===== src/rtl/blink_pkg.sv =====
// Shared constants for the LED pattern driver and its button reader front end.
package blink_pkg;

    localparam int unsigned DEF_N_BTN        = 4;
    localparam int unsigned SEL_W            = 2;
    localparam int unsigned DEF_DEBOUNCE_CYC = 1_000_000;   // 20 ms @ 50 MHz
    localparam int unsigned DEF_LONG_CYC     = 50_000_000;  // 1 s @ 50 MHz
    localparam int unsigned SIM_DEBOUNCE_CYC = 4;
    localparam int unsigned SIM_LONG_CYC     = 16;

    typedef logic [SEL_W-1:0] sel_t;

endpackage


===== src/rtl/btn_debounce.sv =====
// One button channel: 2-FF synchroniser, debounce filter, press/release edge pulses
// and a saturating hold counter that fires a single long-press pulse.
module btn_debounce
    import blink_pkg::*;
#(
    parameter int unsigned DEBOUNCE_CYC = DEF_DEBOUNCE_CYC,
    parameter int unsigned LONG_CYC     = DEF_LONG_CYC
) (
    input  logic clk,
    input  logic reset,
    input  logic i_btn,
    output logic o_level,
    output logic o_press,
    output logic o_release,
    output logic o_long,
    output logic o_press_c
);

    localparam int unsigned DB_W   = $clog2(DEBOUNCE_CYC + 1);
    localparam int unsigned HOLD_W = $clog2(LONG_CYC + 1);

    logic              r_meta;
    logic              r_sync;
    logic              r_stable;
    logic [DB_W-1:0]   r_db_cnt;
    logic [HOLD_W-1:0] r_hold;
    logic              r_press;
    logic              r_release;
    logic              r_long;

    logic w_differ;
    logic w_toggle;
    logic w_long_hit;

    assign w_differ   = (r_sync != r_stable);
    assign w_toggle   = w_differ && (r_db_cnt == DB_W'(DEBOUNCE_CYC - 1));
    assign w_long_hit = r_stable && (r_hold == HOLD_W'(LONG_CYC - 1));

    // Synchroniser and debounce filter; any return to the stable level restarts the count
    always_ff @(posedge clk or negedge reset) begin
        if (!reset) begin
            r_meta    <= 1'b0;
            r_sync    <= 1'b0;
            r_stable  <= 1'b0;
            r_db_cnt  <= '0;
            r_press   <= 1'b0;
            r_release <= 1'b0;
        end else begin
            r_meta    <= i_btn;
            r_sync    <= r_meta;
            r_stable  <= r_stable ^ w_toggle;
            r_press   <= w_toggle & ~r_stable;
            r_release <= w_toggle & r_stable;
            if (!w_differ || w_toggle) begin
                r_db_cnt <= '0;
            end else begin
                r_db_cnt <= r_db_cnt + DB_W'(1);
            end
        end
    end

    // Hold counter saturates at LONG_CYC so the long pulse fires once per press
    always_ff @(posedge clk or negedge reset) begin
        if (!reset) begin
            r_hold <= '0;
            r_long <= 1'b0;
        end else begin
            r_long <= w_long_hit;
            if (!r_stable) begin
                r_hold <= '0;
            end else if (r_hold != HOLD_W'(LONG_CYC)) begin
                r_hold <= r_hold + HOLD_W'(1);
            end
        end
    end

    assign o_level   = r_stable;
    assign o_press   = r_press;
    assign o_release = r_release;
    assign o_long    = r_long;
    assign o_press_c = w_toggle & ~r_stable;

endmodule


===== src/rtl/button_reader.sv =====
// Debounced pushbutton reader: per-channel events plus a 2-bit index of the
// most recently pressed button, aligned with its press pulse.
module button_reader
    import blink_pkg::*;
#(
    parameter int unsigned N_BTN          = DEF_N_BTN,
    parameter int unsigned DEBOUNCE_CYC   = DEF_DEBOUNCE_CYC,
    parameter int unsigned LONG_CYC       = DEF_LONG_CYC,
    parameter bit          BTN_ACTIVE_LOW = 1'b1
) (
    input  logic             clk,
    input  logic             reset,
    input  logic [N_BTN-1:0] btn_raw,
    output logic [N_BTN-1:0] btn_level,
    output logic [N_BTN-1:0] press_pulse,
    output logic [N_BTN-1:0] release_pulse,
    output logic [N_BTN-1:0] long_pulse,
    output sel_t             sel,
    output logic             sel_valid
);

    logic [N_BTN-1:0] w_btn;
    logic [N_BTN-1:0] w_press_c;
    sel_t             w_sel_c;
    sel_t             r_sel;
    logic             r_sel_valid;

    assign w_btn = BTN_ACTIVE_LOW ? ~btn_raw : btn_raw;

    for (genvar g = 0; g < N_BTN; g++) begin : g_chan
        btn_debounce #(
            .DEBOUNCE_CYC (DEBOUNCE_CYC),
            .LONG_CYC     (LONG_CYC)
        ) u_btn (
            .clk       (clk),
            .reset     (reset),
            .i_btn     (w_btn[g]),
            .o_level   (btn_level[g]),
            .o_press   (press_pulse[g]),
            .o_release (release_pulse[g]),
            .o_long    (long_pulse[g]),
            .o_press_c (w_press_c[g])
        );
    end

    // Priority encoder on the upcoming press pulses, lowest index wins
    always_comb begin
        w_sel_c = r_sel;
        for (int i = int'(N_BTN) - 1; i >= 0; i--) begin
            if (w_press_c[i]) begin
                w_sel_c = SEL_W'(i);
            end
        end
    end

    always_ff @(posedge clk or negedge reset) begin
        if (!reset) begin
            r_sel       <= '0;
            r_sel_valid <= 1'b0;
        end else begin
            r_sel       <= w_sel_c;
            r_sel_valid <= |w_press_c;
        end
    end

    assign sel       = r_sel;
    assign sel_valid = r_sel_valid;

endmodule


===== config.mk =====
export PLATFORM = asap7
export DESIGN_NAME = button_reader
export DESIGN_NICKNAME = d
export VERILOG_FILES = /design/src/rtl/blink_pkg.sv /design/src/rtl/btn_debounce.sv /design/src/rtl/button_reader.sv
export SDC_FILE = /design/constraint.sdc
export NUM_CORES = 1
export LEC_CHECK = 0
export BUFFER_PORTS_ARGS = -buffer_cell BUFx2_ASAP7_75t_R
export CORE_MARGIN = 1.2
export CORE_UTILIZATION = 35
export CORNER = BC
export CTS_CLUSTER_DIAMETER = 15
export CTS_CLUSTER_SIZE = 24
export DETAILED_ROUTE_END_ITERATION = 16
export GPL_ROUTABILITY_DRIVEN = 0
export PLACE_DENSITY_LB_ADDON = 0.05
export SYNTH_ARGS = -nofsm -noshare
export SYNTH_HDL_FRONTEND = slang
export SYNTH_SLANG_ARGS = --single-unit

===== constraint.sdc =====
# times in ps, capacitances in fF
create_clock -name clk -period 210 [get_ports clk]
set_input_delay 10.5 -clock clk [delete_from_list [all_inputs] [get_ports clk]]
set_output_delay 10.5 -clock clk [all_outputs]
set_load 0.5 [all_outputs]

[Word-level counts from Yosys, hierarchy flattened]
Index checks and enable logic that the tools add are counted.
Cells by class
  add/subtract/negate cells: 8
  bitwise operators: 17
  mux-type cells: 16
  equal/unequal tests: 20
  reduce and logical (&&, ||, !) cells: 18
Operator list (count)
  26-bit two-way mux: 8
  26-bit by 1-bit adder with 26-bit output (second input constant): 4
  26-bit == test (second input constant): 4
  26-bit != test (second input constant): 4
  20-bit by 1-bit adder with 20-bit output (second input constant): 4
  20-bit == test (second input constant): 4
  20-bit two-way mux: 4
  1-bit bitwise AND: 8
  1-bit logical AND: 8
  2-bit two-way mux: 4
  2-bit != test (second input constant): 4
  1-bit zero test: 4
  1-bit logical OR: 4
  1-bit != test: 4
  1-bit NOT: 4
  4-bit NOT: 1
  4-bit nonzero test: 1
  4-bit OR reduction: 1
  1-bit bitwise XOR: 4
Storage, ports and cells
  output and inout port bits: 19
  input port bits: 6
  register bits after elaboration: 211
  word-level logic and storage cells: 113

[Depth between registers and ports, before layout]
Gate-level depths: netlist of run 1.
  depth after elaboration: 7
  mapped depth: 7
  gate-level depth less buffers: 5

[Cells and area by module]
Synthesis of run 1 repeated with hierarchy kept, for this count alone.
Second synthesis, totals
  cell total of the unflattened synthesis: 935
  area total of the unflattened synthesis: 147.535 µm²
By module, submodules not included
  btn_debounce: cells an instance 229, times used 4, area an instance 36.348 µm²
  button_reader: cells an instance 19, times used 1, area an instance 2.143 µm²

[Worst setup path after synthesis of run 1]
No wires, ideal clock.
  path kind: reg2reg
  start: register g_chan[3].u_btn.r_hold[0]
  end: register g_chan[3].u_btn.r_hold[22]
  arrival: 232.8 ps
  data required time: 194.9 ps
  cell stages (with the launch flop): 8
  setup slack: -37.9 ps
  period minus slack after synthesis: 247.9 ps
  cell sequence: DFFASRHQNx1 OR5x1 OR5x1 BUFx3 OR4x1 BUFx6f OR4x1 AOI21x1
Between the ends
  word-level cells in the longest chain between the ends: 3
RTL lines
  start, declared: line btn_debounce.sv:26  | logic [HOLD_W-1:0] r_hold;
  start signal, assigned: line btn_debounce.sv:72  | r_hold <= r_hold + HOLD_W'(1);
  26-bit by 1-bit adder with 26-bit output: line btn_debounce.sv:72
  26-bit two-way mux: line btn_debounce.sv:71  | end else if (r_hold != HOLD_W'(LONG_CYC)) begin
  26-bit two-way mux: line btn_debounce.sv:69  | if (!r_stable) begin
Parallel ways exist; a longest one is shown, timed or not. The select of a mux whose other input is x is not followed.
A chain may end at the register's enable or synchronous reset.

[Final worst setup path of run 1]
  start: register g_chan[3].u_btn.r_hold[1]
  end: register g_chan[3].u_btn.r_hold[19]
Same word-level chain as after synthesis.

==> results of run 1 <==
worst max-delay path: stages (launching register included):
cell         delay (ps)
DFFASRHQNx1          45
OR5x1                37
OR5x1                35
OR4x1                30
BUFx6f               17
OR3x1                24
AOI211x1             11
cells by family after synthesis:
| family | share of synthesized area, % |
|---|---|
| AND/OR/NAND/NOR | 31.0 |
| flip-flops | 52.7 |
| buffers and inverters | 4.29 |
| AO/OA/AOI/OAI | 6.34 |
| XOR/XNOR | 5.60 |
| other | 0.0288 |
power groups by stage:
stage                     Combinational [mW]  Sequential [mW]  Clock (mW)
after floorplan                       0.0678            0.883           0
after global placement                 0.127            0.879           0
after detailed placement               0.127            0.879           0
after CTS                              0.140            0.851       0.794
after global routing                   0.152            0.850       0.832
final                                  0.141            0.850       0.768
cell type report:
cell class	instances	area, µm²
Multi-Input combinational cell	644	65.9
Inverter	65	2.84
Tie cell	211	9.23
Clock buffer	15	2.46
Fill cell	2229	240
Tap cell	152	4.43
Sequential cell	211	80.0
Timing Repair Buffer	240	20.8
worst min path at each step:
| stage | start | to | slack (ps) | depth (start not counted) |
|---|---|---|---|---|
| 2_1_floorplan | reset | g_chan[0].u_btn.o_level$_DFF_PN0_ | -6 | 0 |
| 3_3_place_gp | btn_raw[1] | g_chan[1].u_btn.r_meta$_DFF_PN0_ | 15 | 2 |
| 3_5_place_dp | btn_raw[2] | g_chan[2].u_btn.r_meta$_DFF_PN0_ | 15 | 2 |
| 4_1_cts | btn_raw[3] | g_chan[3].u_btn.r_meta$_DFF_PN0_ | 7 | 8 |
| 5_1_grt | btn_raw[3] | g_chan[3].u_btn.r_meta$_DFF_PN0_ | 9 | 8 |
| 6_report | btn_raw[3] | g_chan[3].u_btn.r_meta$_DFF_PN0_ | 11 | 8 |
placed cells by master (no fill, tap or decap), types with 5 or more instances in the layout:
cell         Yosys  final
AND5x1          16     16
NOR2x1          24     22
BUFx8            0     11
DFFASRHQNx1    211    211
TIEHIx1          1    211
BUFx3            1    176
AND2x2          52     52
BUFx4            0      5
OA211x2          7      7
BUFx6f           1      8
OAI21x1         46     46
NAND2x1         82     82
OR4x1           45     41
XOR2x2          39     39
OR3x1           72     69
AND4x1          23     22
XNOR2x2         14     14
BUFx2           47     53
INVx1           65     65
AOI21x1         13     13
OR2x2           31     31
AND3x1         127    126
OR5x1           30     30
sequential cells by signal, summed over array words and instances (netlist names):
signal	cells
g_chan.u_btn.o_level	4
g_chan.u_btn.r_hold	104
g_chan.u_btn.r_meta	4
g_chan.u_btn.o_release	4
g_chan.u_btn.r_db_cnt	80
sel	2
g_chan.u_btn.o_long	4
sel_valid	1
g_chan.u_btn.r_sync	4
g_chan.u_btn.o_press	4
routing by layer:
layer | vias up | GRT usage, % | part of all wire (%) | wire length [µm]
M1 | 3991 | - | - | -
M2 | 5986 | 16.0 | 44 | 1270
M3 | 277 | 12.7 | 49 | 1400
M4 | 28 | 1.37 | 5.4 | 155
M5 | 0 | 0.827 | 1.4 | 41
M6 | 0 | 0 | 0 | 0
M7 | - | 0 | 0 | 0
what timing repair did:
| action | CTS | global route |
|---|---|---|
| resized for setup | 11 | 6 |
| pin swaps | 15 | 24 |
| hold endpoints to repair | 215 | 0 |
| gates cloned | 0 | 5 |
| setup buffers | 12 | 14 |
| hold buffers | 30 | 0 |
| setup endpoints to repair | 41 | 39 |
==> impl_metrics.yaml, run 1 <==
setup_path:
  worstPathMaxFanout: 9
  startpoint: "g_chan[3].u_btn.r_hold[1]$_DFFE_PN0P_"
  startpoint_type: "register"
  cp-end-kind: "register"
  arrival_ps: 268
  worstPathRequired_ps: 265
  rr_endpoint: "g_chan[3].u_btn.r_hold[19]$_DFFE_PN0P_"
  worstSetupPathType: "register to register"
  rr_worst_depth: 6
  r2r-start: "g_chan[3].u_btn.r_hold[1]$_DFFE_PN0P_"
  crit_path_end: "g_chan[3].u_btn.r_hold[19]$_DFFE_PN0P_"
  r2r_slack_ps: -3
logic_synthesis:
  synthTopCellsByArea: "DFFASRHQNx1, AND3x1, NAND2x1, OR3x1, XOR2x2"
  synth_cells: 966
  synth_top_cells_by_count: "DFFASRHQNx1, AND3x1, NAND2x1"
  ys_ff_latch: 211
  seq_area_frac_synth_pct: 52.7
  async_flop_share_pct: 100
  synth.distinct_cells: 29
  syn_area_um2: 152
  ys_warn_count: 1
  syn_area_per_cell_um2: 0.157
  synthFlopType: "DFFASRHQNx1"
  yosys.cell_count.top_type: "DFFASRHQNx1"
  synth_area_leader_cell: "DFFASRHQNx1"
  netlist.area_leader.share_pct: 52.7
pwr:
  p_sw_share_pct: 32.1
  pwr-share-seq_pct: 48.3
  finalPower_mw: 1.76
  intPower_mw: 1.19
  pwr-share-comb_pct: 8.0
  powerDensity_nw_per_um2: 9470
  leakagePower_nw: 98.4
  p_clk_share_pct: 43.7
  vdd_ir_drop_max_mv: 8.13
  p_switching_mw: 0.565
floorplanning:
  die_x_um: 23.2
  ios: 25
  std_cell_rows: 76
  start_util_pct: 35.7
  fp.coreArea_um2: 426
  die_area_um2: 539
  die_y_um: 23.2
sta:
  whs_ps: 11.3
  hold_violations: 0
  setup_viol: 4
  finalSetupTns_ps: -8.13
  worst_slack_ps: -3.27
  slew_violations: 0
  min_period_over_period_pct: 102
  fin_worst_skew_ps: 4.92
  post-route-min-period_ps: 213
  rsz0062_at_grt: "true"
  fmax_mhz: 4690
  tightest_slew_ps: 114
  slew_headroom_pct: 64.4
global_route:
  grt_start_max_net_pins: 43
  grt_first_pass_wirelength_um: 4600
  grt_pass1_vias: 9314
  grt-ovfl-total: 0
  grtUsageTotal_pct: 6.33
routing:
  drtIter0Drc: 253
  post_drt_wl_per_cell_um: 1.86
  route.vias.total: 10300
  drt_wl_total_um: 2870
  ant_nets: 0
  drc: 0
  drt_first_pass_iters: 4
  vias_per_cell: 6.69
placement:
  postPlaceCellArea_um2: 178
  io_buffers: 24
  dp_cells: 1462
  preCtsSetupSlack_ps: -13.9
  detailed_place_hpwl_um: 1930
min_path:
  hp-class: "input pin to register"
clock_tree:
  insertion_delay_ps: 68
  clock_sinks: 211
  clkTransAtPathRegs_ps: 22
  clockBufferDepth: 3
  cts_tree: "built"
  htree_levels: 1
  clock-root-buffer: "BUFx4"
  cts_inserted_buffers: 12
layout:
  drive_gt1_share_pct: 30.2
  diodes: 0
  area_growth_pct: 22.4
  finalInstanceArea_um2: 186
  fin_cells: 1538
  nets: 1391
  final_util_pct: 43.7
outcome:
  outcome: "finished with violations"
  violations: "negative setup slack"
run:
  maxCapViolations: 0
(Power assumes the default switching activity.)
==> run 2, diff against run 1 <==
- clock period: 210 -> 180 ps (I/O delays scaled with it)
==> impl_metrics.yaml, run 2 (synthesized netlist as in run 1, its figures left out) <==
outcome:
  outcome: "finished with violations"
  violations: "negative setup slack"
sta:
  slew_headroom_pct: 47.0
  setup_viol: 160
  fin_worst_skew_ps: 5.11
  fmax_mhz: 4610
  tightest_slew_ps: 170
  post-route-min-period_ps: 217
  worst_slack_ps: -36.9
  slew_violations: 0
  finalSetupTns_ps: -2518
  hold_violations: 0
  whs_ps: 1.42
  min_period_over_period_pct: 120
  rsz0062_at_grt: "true"
layout:
  final_cell_mix: "BUFx3, DFFASRHQNx1, TIEHIx1"
  regMostFlops: "g_chan.u_btn.r_hold"
  drive_gt1_share_pct: 38.6
  reg_top3: "g_chan.u_btn.r_hold x104, g_chan.u_btn.r_db_cnt x80"
  finalInstanceArea_um2: 203
  fillerInstances: 2262
  layout_commonest_cell: "BUFx3"
  diodes: 0
  nets: 1545
  area_growth_pct: 34.1
  largest_register_ffs: 104
setup_path:
  worstPathRequired_ps: 232
  worstSetupPathType: "register to register"
  rr_worst_depth: 6
  arrival_ps: 269
  cp-end-kind: "register"
  startpoint_type: "register"
  worstPathMaxFanout: 5
min_path:
  hp-class: "input pin to asynchronous set/reset pin"
global_route:
  grt.m2_usage_pct: 17.1
  m4_usage_pct: 1.03
  grtUsagem3_pct: 14.3
  grt_first_pass_wirelength_um: 5000
  grt-ovfl-total: 0
  grtUsageTotal_pct: 6.85
  grt_start_max_net_pins: 43
  gr-max-usage-layer: "M2"
  grt_pass1_vias: 10300
clock_tree:
  clkTransAtPathRegs_ps: 21
  clock-root-buffer: "BUFx4"
  clock_sinks: 211
  cts_tree: "built"
  htree_levels: 1
  insertion_delay_ps: 67
  clockBufferDepth: 3
  cts_inserted_buffers: 12
run:
  maxCapViolations: 0
pwr:
  p_switching_mw: 0.663
  vdd_ir_drop_max_mv: 5.33
  powerDensity_nw_per_um2: 9910
  pwr-share-seq_pct: 49.2
  p_sw_share_pct: 32.9
  pwr-share-comb_pct: 9.3
  finalPower_mw: 2.02
  leakagePower_nw: 127
  p_clk_share_pct: 41.5
  intPower_mw: 1.35
floorplanning:
  die_x_um: 23.2
  ios: 25
  start_util_pct: 35.7
  die_y_um: 23.2
  die_area_um2: 539
  std_cell_rows: 76
  fp.coreArea_um2: 426
placement:
  preCtsSetupSlack_ps: -37.5
  io_buffers: 24
  detailed_place_hpwl_um: 2050
  postPlaceCellArea_um2: 188
routing:
  route.vias.total: 10800
  vias_per_cell: 6.40
  drt_wl_total_um: 3030
  post_drt_wl_per_cell_um: 1.79
  drtIter0Drc: 221
  ant_nets: 0
  drc: 0
  drt_first_pass_iters: 3
[run 2: power groups by stage]
stage          registers, mW  clock network (mW)  logic [mW]
6_report               0.992               0.836       0.187
5_1_grt                0.992               0.910       0.200
4_1_cts                0.993               0.869       0.186
3_5_place_dp            1.03                   0       0.161
3_3_place_gp            1.03                   0       0.161
2_1_floorplan           1.03                   0      0.0858
[run 2: path summary, 6_finish.rpt]
kind | startpoint | to | slack, ps
setup / recovery | g_chan[3].u_btn.r_hold[0]$_DFFE_PN0P_ | g_chan[3].u_btn.r_hold[21]$_DFFE_PN0P_ | -37
hold / removal | reset | g_chan[2].u_btn.r_hold[12]$_DFFE_PN0P_ | 1
setup reg to reg | g_chan[3].u_btn.r_hold[0]$_DFFE_PN0P_ | g_chan[3].u_btn.r_hold[21]$_DFFE_PN0P_ | -37
hold reg to reg | g_chan[0].u_btn.r_meta$_DFF_PN0_ | g_chan[0].u_btn.r_sync$_DFF_PN0_ | 31
max in group asynchronous | reset | g_chan[0].u_btn.r_db_cnt[19]$_DFF_PN0_ | 111
min in group clk | btn_raw[1] | g_chan[1].u_btn.r_meta$_DFF_PN0_ | 11
[run 2: layout make-up]
type                            instances  area, µm²  area share [%]
Sequential cell                       211       80.0            39.3
Multi-Input combinational cell        641       68.0            33.4
Timing Repair Buffer                  397       36.6            18.0
Tie cell                              211       9.23            4.54
Tap cell                              152       4.43            2.18
Inverter                               65       2.99            1.47
Clock buffer                           13       2.06            1.01
Clock inverter                          1     0.0875          0.0430
[run 2: stage by stage]
step                std cells  utilization [%]
global placement         1558             44.1
global route             1691             47.8
CTS                      1670             47.2
finish                   1691             47.8
floorplan                1176                -
detailed placement       1558             44.1
[run 2: worst max-delay path, stage by stage, from the launching register on]
cell and delay (ps):
DFFASRHQNx1 45, OR5x1 37, OR5x1 38, OR4x1 31
BUFx6f 17, OR3x1 22, AOI221x1 11
[run 2: timing repair]
item	4_1_cts	5_1_grt
hold buffers	28	0
gates resized for setup	71	26
setup buffers	64	27
cloned	8	1
endpoints found under the hold margin	46	0
setup endpoints to repair	161	171
pin swaps	113	59
[run 2: metal layers]
metal | part of all wire, % | routed length [µm]
M2 | 44 | 1340
M3 | 50 | 1520
M4 | 4.0 | 121
M5 | 1.6 | 47
M6 | 0 | 0
M7 | 0 | 0
==> run 3, diff against run 2 <==
- MAX_ROUTING_LAYER: unset -> M5
- clock period: 180 -> 280 ps (I/O delays scaled with it)
==> impl_metrics.yaml, run 3 (synthesized netlist as in run 1, its figures left out) <==
outcome:
  outcome: "completed"
placement:
  detailed_place_hpwl_um: 1780
  io_buffers: 24
  dp_cells: 1322
sta:
  tightest_slew_ps: 109
  fmax_mhz: 3960
  min_period_over_period_pct: 90.1
  finalSetupTns_ps: 0
  post-route-min-period_ps: 252
  hold_violations: 0
  slew_headroom_pct: 65.8
  setup_viol: 0
  rsz0062_at_grt: "false"
  slew_violations: 0
  fin_worst_skew_ps: 6.06
layout:
  drive_gt1_share_pct: 19.0
  area_growth_pct: 11.5
  diodes: 0
  largest_register_ffs: 104
  reg_top3: "g_chan.u_btn.r_hold x104, g_chan.u_btn.r_db_cnt x80"
  final_cell_mix: "DFFASRHQNx1, TIEHIx1, AND3x1"
  fin_cells: 1361
  nets: 1215
  regMostFlops: "g_chan.u_btn.r_hold"
routing:
  drtIter0Drc: 238
  drc: 0
  ant_nets: 0
  route.vias.total: 9452
  drt_wl_total_um: 2640
  post_drt_wl_per_cell_um: 1.94
  vias_per_cell: 6.94
  drt_first_pass_iters: 3
floorplanning:
  std_cell_rows: 76
  start_util_pct: 35.7
  die_y_um: 23.2
  ios: 25
  die_area_um2: 539
  die_x_um: 23.2
  fp.coreArea_um2: 426
global_route:
  gr-max-usage-layer: "M2"
  grt_start_max_net_pins: 48
  grtUsageTotal_pct: 7.75
  grt-ovfl-total: 0
  grt_pass1_vias: 8816
  grt.m2_usage_pct: 15.0
  grt_first_pass_wirelength_um: 4360
  m4_usage_pct: 1.15
  grtUsagem3_pct: 11.9
clock_tree:
  clock-root-buffer: "BUFx4"
  post_cts_resized: 0
  clockBufferDepth: 3
  htree_levels: 1
  insertion_delay_ps: 69
  cts_hold_buffers: 25
  cts_setup_buffers: 0
  clock_sinks: 211
  clkTransAtPathRegs_ps: 20
  cts_inserted_buffers: 12
  cts_tree: "built"
setup_path:
  worst-path-stages: 5
  path_buf_inv: 0
  worstPathRequired_ps: 335
  worstPathMaxFanout: 11
  crit_slowest_cell: "DFFASRHQNx1"
  max_stage_delay_ps: 57
  startpoint_type: "register"
  cp_top_family: "simple AND/OR/NAND/NOR gates"
  r2r_slack_ps: 28
  rr_worst_depth: 5
  arrival_ps: 307
  worstSetupPathType: "register to register"
  cp-end-kind: "register"
  critical_path.cell_chain: "OR5x1 > OR4x1 > OR3x1 > XOR2x2 > AND2x2"
  r2r-start: "g_chan[0].u_btn.r_hold[0]$_DFFE_PN0P_"
  rr_endpoint: "g_chan[0].u_btn.r_hold[19]$_DFFE_PN0P_"
run:
  maxCapViolations: 0
min_path:
  hp-class: "input pin to register"
  worst_hold_startpoint: "btn_raw[2]"
  min_to: "g_chan[2].u_btn.r_meta$_DFF_PN0_"
  min_delay_path_depth: 7
pwr:
  leakagePower_nw: 71.0
  powerDensity_nw_per_um2: 7490
  vdd_ir_drop_max_mv: 4.66
  finalPower_mw: 1.27
[run 3: power breakdown]
part	switching (mW)	internal, mW
Combinational	0.0641	0.0234
Clock	0.346	0.192
Sequential	0.00872	0.634
Total	0.418	0.849
[run 3: area by class of cell]
type | instances | area, µm²
Fill cell | 2144 | 256
Sequential cell | 211 | 80.0
Multi-Input combinational cell | 640 | 65.2
Tie cell | 211 | 9.23
Timing Repair Buffer | 68 | 5.38
Tap cell | 152 | 4.43
Inverter | 65 | 2.84
Clock buffer | 13 | 2.06
Clock inverter | 1 | 0.0875
[run 3: stage by stage]
stage	hold WS, ps	setup WS (ps)	area (µm²)	utilization [%]
3_5_place_dp	18.9	33.2	165	38.8
3_3_place_gp	18.8	35.9	165	38.8
5_1_grt	2.28	17.7	169	39.8
4_1_cts	0.525	25.9	169	39.8
6_report	5.78	27.8	169	39.8
2_1_floorplan	-2.90	32.1	161	-
[run 3: routing by layer]
metal  share of wire, %  routed length (µm)
M2                   45                1200
M3                   49                1300
M4                  3.6                  96
M5                  1.9                  50
M6                    0                   0
M7                    0                   0
[run 3: worst max-delay path by stage]
stage / start / end / slack (ps)
after floorplan: g_chan[3].u_btn.r_hold[0]$_DFFE_PN0P_ / g_chan[3].u_btn.r_hold[22]$_DFFE_PN0P_ / 32
after global placement: g_chan[0].u_btn.r_hold[0]$_DFFE_PN0P_ / g_chan[0].u_btn.r_hold[17]$_DFFE_PN0P_ / 36
after detailed placement: g_chan[0].u_btn.r_hold[0]$_DFFE_PN0P_ / g_chan[0].u_btn.r_hold[17]$_DFFE_PN0P_ / 33
after CTS: g_chan[2].u_btn.o_level$_DFF_PN0_ / btn_level[2] / 26
after global routing: g_chan[2].u_btn.o_level$_DFF_PN0_ / btn_level[2] / 18
final: g_chan[0].u_btn.r_hold[0]$_DFFE_PN0P_ / g_chan[0].u_btn.r_hold[19]$_DFFE_PN0P_ / 28
[run 3: worst min-delay path: cells and delay by family]
| family | cells | cell delay (ps) |
|---|---|---|
| buf+inv | 7 | 72 |
